--- config.mk ---
export PLATFORM = asap7
export DESIGN_NAME = vga_timing_decoder
export DESIGN_NICKNAME = d
export VERILOG_FILES = /design/src/rtl/vga_timing_decoder.sv
export SDC_FILE = /design/constraint.sdc
export NUM_CORES = 1
export LEC_CHECK = 0
export BUFFER_PORTS_ARGS = -buffer_cell BUFx4_ASAP7_75t_R
export CORE_MARGIN = 0.75
export CORE_UTILIZATION = 45
export CORNER = TC
export CTS_CLUSTER_SIZE = 14
export DETAILED_ROUTE_END_ITERATION = 6
export GPL_ROUTABILITY_DRIVEN = 0
export PLACE_DENSITY = 0.63
export RECOVER_POWER = 100
export SYNTH_ARGS = -nofsm -noshare
export SYNTH_HDL_FRONTEND = slang
export SYNTH_SLANG_ARGS = --single-unit
--- constraint.sdc ---
# times in ps, capacitances in fF
create_clock -name clk -period 430 [get_ports clk]
set_input_delay 64.5 -clock clk [delete_from_list [all_inputs] [get_ports clk]]
set_output_delay 64.5 -clock clk [all_outputs]
set_load 2 [all_outputs]
--- src/rtl/vga_timing_decoder.sv ---
// VGA sync receiver: measures h/v sync periods, locks to the configured mode and regenerates
// pixel coordinates plus display enable. Define VGA_RX_SYNC_EN to add 2-flop input synchronizers.
module vga_timing_decoder #(
    parameter int H_DISPLAY = 640,
    parameter int H_TOTAL   = 800,
    parameter int H_SYNC    = 96,
    parameter int H_BPORCH  = 48,
    parameter int V_DISPLAY = 480,
    parameter int V_TOTAL   = 525,
    parameter int V_SYNC    = 2,
    parameter int V_BPORCH  = 33,
    parameter int H_TOL     = 2
) (
    input  logic       clk,
    input  logic       reset,
    input  logic       h_sync_in,
    input  logic       v_sync_in,
    output logic [9:0] pos_x,
    output logic [9:0] pos_y,
    output logic       video_on,
    output logic       locked,
    output logic       frame_start,
    output logic [7:0] lock_loss_cnt
);
    typedef enum logic [1:0] {
        ST_SEARCH  = 2'd0,
        ST_MEASURE = 2'd1,
        ST_LOCKED  = 2'd2
    } state_t;

    localparam logic [11:0]        PERIOD_MIN = 12'(H_TOTAL - H_TOL);
    localparam logic [11:0]        PERIOD_MAX = 12'(H_TOTAL + H_TOL);
    localparam logic [10:0]        H_TIMEOUT  = 11'(H_TOTAL + H_TOL + 1);
    localparam logic [10:0]        LINES_GOOD = 11'(V_TOTAL);
    localparam logic signed [12:0] X_OFS      = 13'(H_SYNC + H_BPORCH);
    localparam logic signed [12:0] Y_OFS      = 13'(V_SYNC + V_BPORCH);
    localparam logic signed [12:0] X_LIM      = 13'(H_DISPLAY);
    localparam logic signed [12:0] Y_LIM      = 13'(V_DISPLAY);

    logic h_s;
    logic v_s;

`ifdef VGA_RX_SYNC_EN
    logic [1:0] h_meta_q, h_meta_d;
    logic [1:0] v_meta_q, v_meta_d;

    always_comb begin
        h_meta_d = {h_meta_q[0], h_sync_in};
        v_meta_d = {v_meta_q[0], v_sync_in};
    end

    always_ff @(posedge clk or negedge reset) begin
        if (!reset) begin
            h_meta_q <= 2'b00;
            v_meta_q <= 2'b00;
        end else begin
            h_meta_q <= h_meta_d;
            v_meta_q <= v_meta_d;
        end
    end

    assign h_s = h_meta_q[1];
    assign v_s = v_meta_q[1];
`else
    assign h_s = h_sync_in;
    assign v_s = v_sync_in;
`endif

    logic        h_prev_q, h_prev_d;
    logic        v_prev_q, v_prev_d;
    logic [10:0] h_cnt_q, h_cnt_d;
    logic [9:0]  line_cnt_q, line_cnt_d;
    logic        vs_pend_q, vs_pend_d;
    state_t      state_q, state_d;
    logic [7:0]  loss_q, loss_d;
    logic [9:0]  pos_x_q, pos_x_d;
    logic [9:0]  pos_y_q, pos_y_d;
    logic        video_on_q, video_on_d;
    logic        locked_q, locked_d;
    logic        frame_start_q, frame_start_d;

    logic               h_fall, v_fall, boundary, line_good, timeout, bad_line, frame_good;
    logic [11:0]        period;
    logic signed [12:0] x_s, y_s;

    always_comb begin
        h_prev_d = h_s;
        v_prev_d = v_s;
        // Prior sample is registered, current sample is the (optionally synchronized) input.
        h_fall   = h_prev_q & ~h_s;
        v_fall   = v_prev_q & ~v_s;

        period     = {1'b0, h_cnt_q} + 12'd1;
        line_good  = (period >= PERIOD_MIN) && (period <= PERIOD_MAX);
        timeout    = !h_fall && (h_cnt_q == H_TIMEOUT);
        bad_line   = (h_fall && !line_good) || timeout;
        boundary   = h_fall && (vs_pend_q || v_fall);
        frame_good = ({1'b0, line_cnt_q} + 11'd1) == LINES_GOOD;

        if (h_fall)              h_cnt_d = '0;
        else if (&h_cnt_q)       h_cnt_d = h_cnt_q;
        else                     h_cnt_d = h_cnt_q + 11'd1;

        if (boundary)                    line_cnt_d = '0;
        else if (h_fall && !(&line_cnt_q)) line_cnt_d = line_cnt_q + 10'd1;
        else                             line_cnt_d = line_cnt_q;

        if (boundary)    vs_pend_d = 1'b0;
        else if (v_fall) vs_pend_d = 1'b1;
        else             vs_pend_d = vs_pend_q;

        state_d = state_q;
        loss_d  = loss_q;
        case (state_q)
            ST_SEARCH: begin
                if (!bad_line && boundary) state_d = ST_MEASURE;
            end
            ST_MEASURE: begin
                if (bad_line)                    state_d = ST_SEARCH;
                else if (boundary && frame_good) state_d = ST_LOCKED;
            end
            ST_LOCKED: begin
                if (bad_line || (boundary && !frame_good)) begin
                    state_d = ST_SEARCH;
                    if (!(&loss_q)) loss_d = loss_q + 8'd1;
                end
            end
            default: state_d = ST_SEARCH;
        endcase

        // Outputs use next state so video_on and locked drop together on a lock loss.
        x_s           = $signed({2'b00, h_cnt_q}) - X_OFS;
        y_s           = $signed({3'b000, line_cnt_q}) - Y_OFS;
        locked_d      = (state_d == ST_LOCKED);
        video_on_d    = locked_d && (x_s >= 13'sd0) && (x_s < X_LIM)
                                 && (y_s >= 13'sd0) && (y_s < Y_LIM);
        pos_x_d       = video_on_d ? x_s[9:0] : 10'd0;
        pos_y_d       = video_on_d ? y_s[9:0] : 10'd0;
        frame_start_d = boundary && locked_d;
    end

    always_ff @(posedge clk or negedge reset) begin
        if (!reset) begin
            h_prev_q      <= 1'b0;
            v_prev_q      <= 1'b0;
            h_cnt_q       <= '0;
            line_cnt_q    <= '0;
            vs_pend_q     <= 1'b0;
            state_q       <= ST_SEARCH;
            loss_q        <= '0;
            pos_x_q       <= '0;
            pos_y_q       <= '0;
            video_on_q    <= 1'b0;
            locked_q      <= 1'b0;
            frame_start_q <= 1'b0;
        end else begin
            h_prev_q      <= h_prev_d;
            v_prev_q      <= v_prev_d;
            h_cnt_q       <= h_cnt_d;
            line_cnt_q    <= line_cnt_d;
            vs_pend_q     <= vs_pend_d;
            state_q       <= state_d;
            loss_q        <= loss_d;
            pos_x_q       <= pos_x_d;
            pos_y_q       <= pos_y_d;
            video_on_q    <= video_on_d;
            locked_q      <= locked_d;
            frame_start_q <= frame_start_d;
        end
    end

    assign pos_x         = pos_x_q;
    assign pos_y         = pos_y_q;
    assign video_on      = video_on_q;
    assign locked        = locked_q;
    assign frame_start   = frame_start_q;
    assign lock_loss_cnt = loss_q;
endmodule
* Word level (Yosys, flattened, before mapping)
Cells that the tools add are included.
Storage, ports and cells: bits in registers 57, logic and storage cells 77
Operators by class: $add $sub $neg 7, magnitude comparators 6, equal/unequal tests 6, muxes and demuxes 13, bitwise logic cells 5, reduce and logical (&&, ||, !) cells 28
Operator list (number):
- 2-to-1 mux 10 bit | 4
- == test 11 x 10 -> 1 bit (second input constant) | 2
- 2-to-1 mux 11 bit | 2
- logical AND 1 bit | 13
- adder 11 x 1 -> 12 bit (second input constant) | 1
- greater-or-equal comparator 12 x 1 -> 1 bit (second input constant) | 1
- greater-or-equal comparator 12 x 10 -> 1 bit (second input constant) | 1
- <= comparator 12 x 10 -> 1 bit (second input constant) | 1
- less-than comparator 12 x 11 -> 1 bit (second input constant) | 1
- subtractor 11 x 8 -> 12 bit (second input constant) | 1
- adder 10 x 1 -> 11 bit (second input constant) | 1
- adder 11 x 1 -> 11 bit (second input constant) | 1
- greater-or-equal comparator 11 x 1 -> 1 bit (second input constant) | 1
- less-than comparator 11 x 10 -> 1 bit (second input constant) | 1
- AND reduction 11 bit | 1
- subtractor 10 x 6 -> 11 bit (second input constant) | 1
- adder 10 x 1 -> 10 bit (second input constant) | 1
- AND reduction 10 bit | 1
- adder 8 x 1 -> 8 bit (second input constant) | 1
- 2-to-1 mux 2 bit | 4
- AND reduction 8 bit | 1
- case mux 2 bit (3 select lines) | 1
- zero test 1 bit | 5
- == test 2 bit (second input constant) | 2
- other kinds (9) | 16

* Logic depth before layout (Yosys ltp)
Gate-level depths: netlist of the first run.
word-level depth 16, depth in mapped cells 7, gate-level depth less buffers 6

* Least setup slack after synthesis of the first run
No wires, ideal clock.
kind register -> register, from register h_cnt_q[0], to register loss_q[6], in the netlist lock_loss_cnt[6], setup time 28.6 ps, arrival time 301.4 ps, data required time 401.4 ps, slack 99.9 ps, stages on the path, launching flop included 7, path buffers 0, period minus slack after synthesis 330.1 ps, cells stage by stage DFFASRHQNx1 -> OR5x1 -> OR5x1 -> AO221x1 -> OA21x2 -> OA211x2 -> XNOR2x1
On the way: cells in the longest elaborated chain, start to end 8, elaborated cells on any way between the ends 11, those cells by class add/sub (1); order compare (2); eq/ne (1); reduce/logical (7)
Ends and longest elaborated chain:
- start: declaration | RTL line 71 | logic [10:0] h_cnt_q, h_cnt_d;
- start signal: assignment | RTL line 159 | h_cnt_q <= h_cnt_d;
- adder 11 x 1 -> 12 bit | RTL line 93 | period = {1'b0, h_cnt_q} + 12'd1;
- greater-or-equal comparator 12 x 10 -> 1 bit / <= comparator 12 x 10 -> 1 bit (equally long branches) | RTL line 94 | line_good = (period >= PERIOD_MIN) && (period <= PERIOD_MAX);
- logical AND 1 bit | RTL line 94
- zero test 1 bit | RTL line 96 | bad_line = (h_fall && !line_good) || timeout;
- logical AND 1 bit | RTL line 96
- logical OR 1 bit * | RTL line 96
- logical OR 1 bit * | RTL line 123 | if (bad_line || (boundary && !frame_good)) begin
- AND reduction 3 bit (no source line) *
- end signal: assignment | RTL line 163 | loss_q <= loss_d;
- end: declaration | RTL line 75 | logic [7:0] loss_q, loss_d;
Every way passes the cells marked *; elsewhere a longest branch is shown, timed or not. A chain may end at the register's enable or synchronous reset.

* Worst setup path after layout of the first run
from register h_cnt_q[0], to register pos_x_q[8], in the netlist pos_x[8]
On the way: cells in the longest elaborated chain, start to end 16, elaborated cells on any way between the ends 25, those cells by class add/sub (2); order compare (4); eq/ne (2); mux (5); reduce/logical (12)
Ends and longest elaborated chain:
- adder 11 x 1 -> 12 bit | RTL line 93
- greater-or-equal comparator 12 x 10 -> 1 bit / <= comparator 12 x 10 -> 1 bit (equally long branches) | RTL line 94
- logical AND 1 bit | RTL line 94
- zero test 1 bit | RTL line 96
- logical AND 1 bit | RTL line 96
- logical OR 1 bit | RTL line 96
- zero test 1 bit | RTL line 116 | if (!bad_line && boundary) state_d = ST_MEASURE;
- logical AND 1 bit | RTL line 116
- 2-to-1 mux 2 bit | RTL line 116
- case mux 2 bit (3 select lines) | RTL line 114 | case (state_q)
- == test 2 bit | RTL line 134 | locked_d = (state_d == ST_LOCKED);
- logical AND 1 bit | RTL line 135 | video_on_d = locked_d && (x_s >= 13'sd0) && (x_s < X_LIM)
- logical AND 1 bit * | RTL line 135
- logical AND 1 bit * (2 in a row) | RTL line 136 | && (y_s >= 13'sd0) && (y_s < Y_LIM);
- net video_on_d | RTL line 78 | logic video_on_q, video_on_d;
- 2-to-1 mux 10 bit * | RTL line 137 | pos_x_d = video_on_d ? x_s[9:0] : 10'd0;
- net pos_x_d[8] | RTL line 76 | logic [9:0] pos_x_q, pos_x_d;
- end signal: assignment | RTL line 164 | pos_x_q <= pos_x_d;
- end: declaration | RTL line 76
Mark *: on every way through the listed nets, which the timed path passes. The rest lies on a longest branch.

==> reports/metrics.yaml, run 1 <==
clocking:
  cts_resized: 0
  clock-sinks: 55
  htree_levels: 2
  postCtsSetupRepairBufs: 0
  cts_tree: "built"
  clock_latency_ps: 60
  clk_pin_slew_worst_paths_ps: 49
  cts_buffer_depth: 2
  cts_buffers: 5
  holdBufCountCts: 0
  clockRootBuffer: "BUFx2"
floorplanning:
  die_h_um: 11.3
  coreArea_um2: 95.0
  std_cell_rows: 36
  start_util: 0.456
  die-area_um2: 128
  ios: 35
  die_w_um: 11.3
min_path:
  hold_path_class: "primary input to register"
  holdPathEnd: "h_prev_q"
  worstHoldStart: "h_sync_in"
  whs_path_depth: 1
cells_and_area:
  drive_gt1_frac: 0.285
  fin_nets: 385
  antenna_cells: 0
  layout-area-overhead-vs-synth_pct: 17.1
  final_cells: 454
  layout_common_cells: "DFFASRHQNx1, TIEHIx1, INVx1"
  final_util: 0.534
route:
  drt-initial-drc-count: 97
  wl_per_cell_um: 1.52
  drt_pass1_iterations: 4
  via_count: 2744
  ant_nets: 0
  route.detailed.drc: 0
  viasPerCell: 6.04
  drt_wl_total_um: 692
worst_setup_path:
  cp-start-kind: "register"
  worstRegToRegCells: 6
  r2r_setup_slack_ps: 51
  reg2reg_to: "pos_x[8]"
  worst_ep_required_time_ps: 475
  crit_fanout: 16
  path_class: "register to register"
  cp.arrival_ps: 424
  reg2reg_from: "h_cnt_q[0]"
  cp-end-kind: "register"
synthesis:
  avgSynthCellArea_um2: 0.144
  synth_ff_type: "DFFASRHQNx1"
  synthTopCellsByArea: "DFFASRHQNx1, INVx1, AND3x1, OA21x2, XNOR2x2"
  ys_types: 31
  synth_top_area_cell: "DFFASRHQNx1"
  ys_seq_area_frac: 0.481
  synth_cells: 300
  ys_async_sr_fraction: 1.00
  ys_seq_elements: 55
  synth_top_area_share: 0.481
  ys_warn_count: 1
  syn_area_um2: 43.3
sta:
  period_minus_slack_ps: 379
  setup_violations: 0
  timing.slew.headroom: 0.247
  hold_viol: 0
  fin_crit_sh: 0.880
  rsz0062_at_grt: "no"
  max_freq_mhz: 2640
  finalSetupTns_ps: 0
  worstMarginPinSlew_ps: 241
  drv_slew: 0
  finClkSkew_ps: 7.01
pwr:
  leakage_nw: 40.7
  vdd_drop_max_v: 0.00160
  power_density_nw_per_um2: 4810
global_routing:
  grt_usage: 0.0701
  first_global_vias: 2438
  grt_max_degree: 56
  overflow: 0
  grt_pass1_wl_um: 1160
placement:
  placed_cells: 445
  hpwl_um: 509
  portBuffers: 33
run_status:
  status: "finished, final reports clean"
job:
  cap_violations: 0
-- logic make-up (layout without fill, tap and decap cells) --
kind of cell              count (synthesis)  count (layout)  synth area share
and+or+nand+nor                          93              93             0.202
xor gates and xnor gates                 23              23            0.0875
other                                     2              56           0.00202
buffers and inverters                    71              99            0.0871
AOI/OAI and AO/OA                        56              56             0.141
DFF                                      55              55             0.481
-- worst max-delay path: stages (launching register included) --
cell,delay (ps)
DFFASRHQNx1,91
OR5x1,62
OR5x1,52
AO221x1,35
OAI21x1,54
AND2x2,42
OA21x2,25
-- synthesized netlist by cell type (2+ instances only) --
master / instances
NAND2x1: 6
NOR2x1: 12
OR4x1: 4
DFFASRHQNx1: 55
OR5x1: 3
OR2x2: 8
XNOR2x2: 11
AO32x1: 4
NOR3x1: 3
OAI21x1: 5
AND3x1: 22
AOI21x1: 7
OA211x2: 10
OA21x2: 18
AND5x1: 2
AO21x1: 10
OR3x1: 14
XOR2x2: 5
AND4x1: 7
BUFx2: 13
INVx1: 54
AND2x2: 10
BUFx3: 2
XNOR2x1: 7
BUFx6f: 2
-- report_power, final --
part,switching (W),internal (W),total [W]
Combinational,0.0000263,0.0000270,0.0000534
Clock,0.0000496,0.0000226,0.0000722
Sequential,0.0000128,0.000105,0.000118
Total,0.0000886,0.000155,0.000244
-- registers in the layout, summed over array words and instances (netlist names) --
register,count
line_cnt_q,10
h_prev_q,1
v_prev_q,1
h_cnt_q,11
vs_pend_q,1
locked,1
video_on,1
frame_start,1
state_q,1
lock_loss_cnt,8
pos_x,10
pos_y,9
-- area by class of cell --
| class | count | area, um^2 |
|---|---|---|
| Tie cell | 56 | 2.45 |
| Clock buffer | 6 | 0.539 |
| Sequential cell | 55 | 20.8 |
| Fill cell | 529 | 44.3 |
| Clock inverter | 2 | 0.190 |
| Timing Repair Buffer | 37 | 3.67 |
| Inverter | 54 | 2.36 |
| Tap cell | 72 | 2.10 |
| Multi-Input combinational cell | 172 | 18.6 |
-- how the worst max path moves through the flow --
| stage | endpoint | cells after the start | from |
|---|---|---|---|
| detailed placement | pos_x[8] | 6 | h_cnt_q[0] |
| global placement | pos_y[3] | 6 | h_cnt_q[0] |
| finish | pos_x[8] | 6 | h_cnt_q[0] |
| floorplan | lock_loss_cnt[6] | 6 | h_cnt_q[0] |
| global route | pos_x[8] | 6 | h_cnt_q[0] |
| CTS | pos_x[8] | 6 | h_cnt_q[0] |
-- stage by stage --
stage | instance area (um^2) | total power, W | hold WS (ps) | worst slack [ps]
after floorplan | 45.7 | 0.000169 | 43.3 | 99.9
after global placement | 50.0 | 0.000175 | 59.9 | 74.9
after detailed placement | 50.0 | 0.000175 | 60.1 | 68.2
final | 50.7 | 0.000244 | 6.11 | 51.4
after global routing | 50.7 | 0.000253 | 0.898 | 40.6
after CTS | 50.8 | 0.000246 | 3.10 | 59.5
-- metal layers --
metal  vias to the layer above  track usage  routed length (um)
M7                           -            0                   0
M6                           0            0                   0
M5                           0       0.0183                  17
M4                          21       0.0193                  50
M3                         119        0.133                 326
M2                        1528        0.175                 298
M1                        1076            -                   -
(Power assumes the default switching activity.)
==> run 2, diff against run 1 <==
Settings changed: REMOVE_ABC_BUFFERS from default to 1, SLEW_MARGIN from default to 5.
==> run 2 against run 1 <==
Compared with the run above: sequential share of layout area about the same; core utilization hardly changed; final area hardly changed; power shrank 3.7%; critical endpoint is now pos_x[6]; cell count increased by 0.22%; setup slack worse by 3.4 ps; clock skew rose by 0.52 ps; wire length increased by 2.2%; maximum frequency fell by 0.88%.
==> reports/metrics.yaml, run 2 (same netlist as run 1, synthesis figures left out) <==
cells_and_area:
  drive_gt1_frac: 0.287
  antenna_cells: 0
  fin_nets: 386
  regMostFlops: "h_cnt_q"
  layout-area-overhead-vs-synth_pct: 17.0
  nFillCells: 509
  largest_register_ff_count: 11
  layout_common_cells: "DFFASRHQNx1, TIEHIx1, INVx1"
sta:
  drv_slew: 0
  hold_viol: 0
  timing.slew.headroom: 0.188
  worst_slack_ps: 48.0
  worstMarginPinSlew_ps: 260
  rsz0062_at_grt: "no"
  fin_crit_sh: 0.888
  period_minus_slack_ps: 382
  finClkSkew_ps: 7.53
  max_freq_mhz: 2620
  setup_violations: 0
  finalSetupTns_ps: 0
worst_setup_path:
  cp-startpoint: "h_cnt_q[0]"
  cp.arrival_ps: 427
  crit_fanout: 16
  worst_ep_required_time_ps: 475
  reg2reg_from: "h_cnt_q[0]"
  cpPeakStageDelay_ps: 91
  cp-start-kind: "register"
  crit_top_cell: "OR5x1"
  r2r_setup_slack_ps: 48
  worstRegToRegCells: 6
  reg2reg_to: "pos_x[6]"
  cp-end-kind: "register"
  cp_cell_sequence: "OR5x1, OR5x1, AO221x1, OAI21x1, AND2x2, OA21x2"
  critPathSlowestCell: "DFFASRHQNx1"
  path_class: "register to register"
global_routing:
  grt_pass1_wl_um: 1190
  overflow: 0
  first_global_vias: 2544
  grt_max_degree: 56
  grt_usage: 0.0726
clocking:
  cts_tree: "built"
  clk_pin_slew_worst_paths_ps: 49
  clock_latency_ps: 60
  cts_buffer_depth: 2
  clock-sinks: 55
  postCtsSetupRepairBufs: 0
  htree_levels: 2
  clockRootBuffer: "BUFx2"
  cts_buffers: 5
  holdBufCountCts: 0
  cts_resized: 0
route:
  viasPerCell: 6.04
  wl_per_cell_um: 1.55
  drt_wl_total_um: 707
  via_count: 2748
  ant_nets: 0
  m4_length_um: 46
  wl_m3_um: 349
  drt_pass1_iterations: 3
  route.detailed.drc: 0
  route.layer.m2.wl_um: 292
  drt-initial-drc-count: 138
min_path:
  hold_path_class: "primary input to register"
  worstHoldStart: "v_sync_in"
  holdPathEnd: "v_prev_q"
  whs_path_depth: 1
pwr:
  vdd_drop_max_v: 0.00147
  leakage_nw: 40.8
  power_density_nw_per_um2: 4630
run_status:
  status: "finished, final reports clean"
floorplanning:
  start_util: 0.456
  die_w_um: 11.3
  die-area_um2: 128
  std_cell_rows: 36
  die_h_um: 11.3
  coreArea_um2: 95.0
  ios: 35
job:
  cap_violations: 0
placement:
  portBuffers: 33
  pre_cts_ws_ps: 66.5
  hpwl_um: 524
[run 2: report_power, final]
group	internal (W)	switching [W]	leakage (nW)
Clock	0.0000163	0.0000475	0.563
Sequential	0.000105	0.0000128	8.52
Combinational	0.0000269	0.0000258	31.7
Total	0.000149	0.0000862	40.8
[run 2: critical path, delay by kind of cell, from the launching register on]
family / cells / cell delay (ps)
AND/OR/NAND/NOR: 3 / 157
flip-flops: 1 / 91
AO/OA/AOI/OAI: 3 / 115
[run 2: how the worst max path moves through the flow]
stage | endpoint | cells past startpoint
floorplan | pos_x[6] | 6
global placement | pos_y[3] | 6
detailed placement | pos_y[3] | 6
CTS | pos_y[3] | 6
global route | pos_x[6] | 6
finish | pos_x[6] | 6
[run 2: per-layer routing]
layer	global-route usage	share of wire	vias up
M5	0.0173	0.025	0
M2	0.179	0.41	1525
M7	0	0	-
M1	-	-	1083
M3	0.141	0.49	119
M6	0	0	0
M4	0.0199	0.065	21
[run 2: through the flow]
stage | util | std cells | power, W | instance area, um^2 | hold WS (ps)
after floorplan | - | 337 | 0.000166 | 44.3 | 43.3
after global placement | 0.528 | 447 | 0.000175 | 50.2 | 59.7
after detailed placement | 0.528 | 447 | 0.000175 | 50.2 | 59.7
after CTS | 0.535 | 455 | 0.000237 | 50.8 | 3.77
after global routing | 0.534 | 455 | 0.000244 | 50.7 | 0.366
final | 0.534 | 455 | 0.000235 | 50.7 | 5.12
[run 2: layout make-up]
| cell class | count | area, um^2 | share of cell area |
|---|---|---|---|
| Sequential cell | 55 | 20.8 | 0.411 |
| Multi-Input combinational cell | 172 | 18.6 | 0.366 |
| Timing Repair Buffer | 38 | 3.78 | 0.0745 |
| Tie cell | 56 | 2.45 | 0.0483 |
| Inverter | 54 | 2.36 | 0.0466 |
| Tap cell | 72 | 2.10 | 0.0414 |
| Clock buffer | 6 | 0.437 | 0.00863 |
| Clock inverter | 2 | 0.146 | 0.00288 |
==> run 3, diff against run 2 <==
Settings changed: CORE_ASPECT_RATIO from default to 0.8.
==> run 3 against run 2 <==
Compared with the run above: clock-buffer cell count rose by 2; clock skew fell by 3.0 ps; power rose by 7.5%; via count rose by 3.5%; combinational power rose by 0.8%; core utilization rose by 0.21 points; largest power group unchanged; global-route usage fell by 0.19 points; cell count fell by 1.8%; critical path depth did not move; die area rose by 0.14%.
==> reports/metrics.yaml, run 3 (same netlist as run 1, synthesis figures left out) <==
clocking:
  cts_tree: "built"
  htree_levels: 2
  cts_buffers: 5
  clockRootBuffer: "BUFx4"
  clk_pin_slew_worst_paths_ps: 30
  cts_resized: 0
  holdBufCountCts: 0
  clock_latency_ps: 59
  postCtsSetupRepairBufs: 0
  cts_buffer_depth: 2
  clock-sinks: 55
worst_setup_path:
  worst_ep_required_time_ps: 472
  cp-end-kind: "register"
  crit_fanout: 16
  r2r_setup_slack_ps: 55
  reg2reg_from: "h_cnt_q[0]"
  cp.arrival_ps: 417
  worstRegToRegCells: 6
  cp-start-kind: "register"
  path_class: "register to register"
  reg2reg_to: "pos_x[6]"
global_routing:
  grt_max_degree: 56
  m3_usage: 0.130
  grt_pass1_wl_um: 1180
  grt_util_m4: 0.0187
  overflow: 0
  first_global_vias: 2532
  use_m2: 0.185
  grt_usage: 0.0707
  top_usage_layer: "M2"
min_path:
  worstHoldStart: "v_sync_in"
  holdPathEnd: "v_prev_q"
  whs_path_depth: 1
  hold_path_class: "primary input to register"
cells_and_area:
  layout_common_cells: "DFFASRHQNx1, TIEHIx1, INVx1"
  fin_nets: 386
  final_cells: 447
  drive_gt1_frac: 0.287
  layout-area-overhead-vs-synth_pct: 17.1
  seq_area_um2: 20.8
  nFillCells: 498
  multi_input_area_um2: 18.6
  antenna_cells: 0
  regMostFlops: "h_cnt_q"
  largest_register_ff_count: 11
route:
  drt-initial-drc-count: 34
  wl_per_cell_um: 1.63
  viasPerCell: 6.36
  ant_nets: 0
  route.detailed.drc: 0
  drt_wl_total_um: 728
  via_count: 2843
  drt_pass1_iterations: 2
placement:
  hpwl_um: 532
  pre_cts_ws_ps: 66.8
  placed_cells: 439
  portBuffers: 33
pwr:
  p_sw_w: 0.0000839
  leakage_nw: 41.3
  p_seq_frac: 0.471
  combPwrFrac: 0.210
  swShare: 0.332
  power_density_nw_per_um2: 4980
  pwr-share-clk: 0.319
  vdd_drop_max_v: 0.00195
  p_int_w: 0.000168
sta:
  max_freq_mhz: 2670
  worst_slack_ps: 54.8
  worstMarginPinSlew_ps: 242
  timing.slew.headroom: 0.243
  hold_viol: 0
  setup_violations: 0
  drv_slew: 0
  period_minus_slack_ps: 375
  finClkSkew_ps: 4.57
  fin_crit_sh: 0.873
  finalSetupTns_ps: 0
  holdWs_ps: 10.5
  rsz0062_at_grt: "no"
floorplanning:
  ios: 35
  coreArea_um2: 94.7
  die_w_um: 12.5
  start_util: 0.458
  std_cell_rows: 32
  die-area_um2: 128
  die_h_um: 10.3
job:
  cap_violations: 0
run_status:
  status: "finished, final reports clean"
[run 3: cell types whose count changed in the layout (fill, tap and decap cells not counted)]
cell	delta
BUFx10	+1
INVx3	-2
BUFx2	-4
BUFx4	+5
[run 3: worst max-delay path by stage]
stage | start | to | slack [ps] | cells past startpoint
CTS | h_cnt_q[0] | pos_y[4] | 62 | 6
global route | h_cnt_q[0] | pos_x[6] | 43 | 6
floorplan | h_cnt_q[4] | pos_x[6] | 84 | 6
detailed placement | h_cnt_q[0] | pos_y[4] | 67 | 6
finish | h_cnt_q[0] | pos_x[6] | 55 | 6
global placement | h_cnt_q[0] | pos_y[3] | 74 | 6
[run 3: worst max-delay path, cell delays in order, from the launching register on]
cell and delay (ps):
DFFASRHQNx1 86, OR5x1 62, OR5x1 51, AO221x1 35, OAI21x1 54, AND2x2 43
OA21x2 25
[run 3: power groups by stage]
stage | Clock (W) | Sequential (W) | Combinational, W
after detailed placement | 0 | 0.000122 | 0.0000530
after floorplan | 0 | 0.000121 | 0.0000447
after CTS | 0.0000826 | 0.000119 | 0.0000531
final | 0.0000805 | 0.000119 | 0.0000531
after global placement | 0 | 0.000122 | 0.0000531
after global routing | 0.0000867 | 0.000120 | 0.0000558
[run 3: final cells by class]
| class | instances | area share |
|---|---|---|
| clock buffer | 8 | 0.0170 |
| timing repair buffer | 38 | 0.0744 |
| tap | 64 | 0.0368 |
| tie | 56 | 0.0483 |
| multi-input combinational | 172 | 0.366 |
| sequential | 55 | 0.411 |
| inverter | 54 | 0.0466 |
[run 3: per-layer routing]
layer  vias to the layer above  routed length, um
M7                           -                  0
M6                           0                  0
M5                           0                 12
M4                          23                 54
M3                         121                337
M2                        1617                323
M1                        1082                  -
[run 3: through the flow]
stage | cell area (um^2) | utilization | power [W]
after floorplan | 44.3 | - | 0.000166
after global placement | 50.0 | 0.528 | 0.000175
after detailed placement | 50.0 | 0.528 | 0.000175
after CTS | 50.8 | 0.537 | 0.000254
after global routing | 50.7 | 0.536 | 0.000262
final | 50.7 | 0.536 | 0.000252
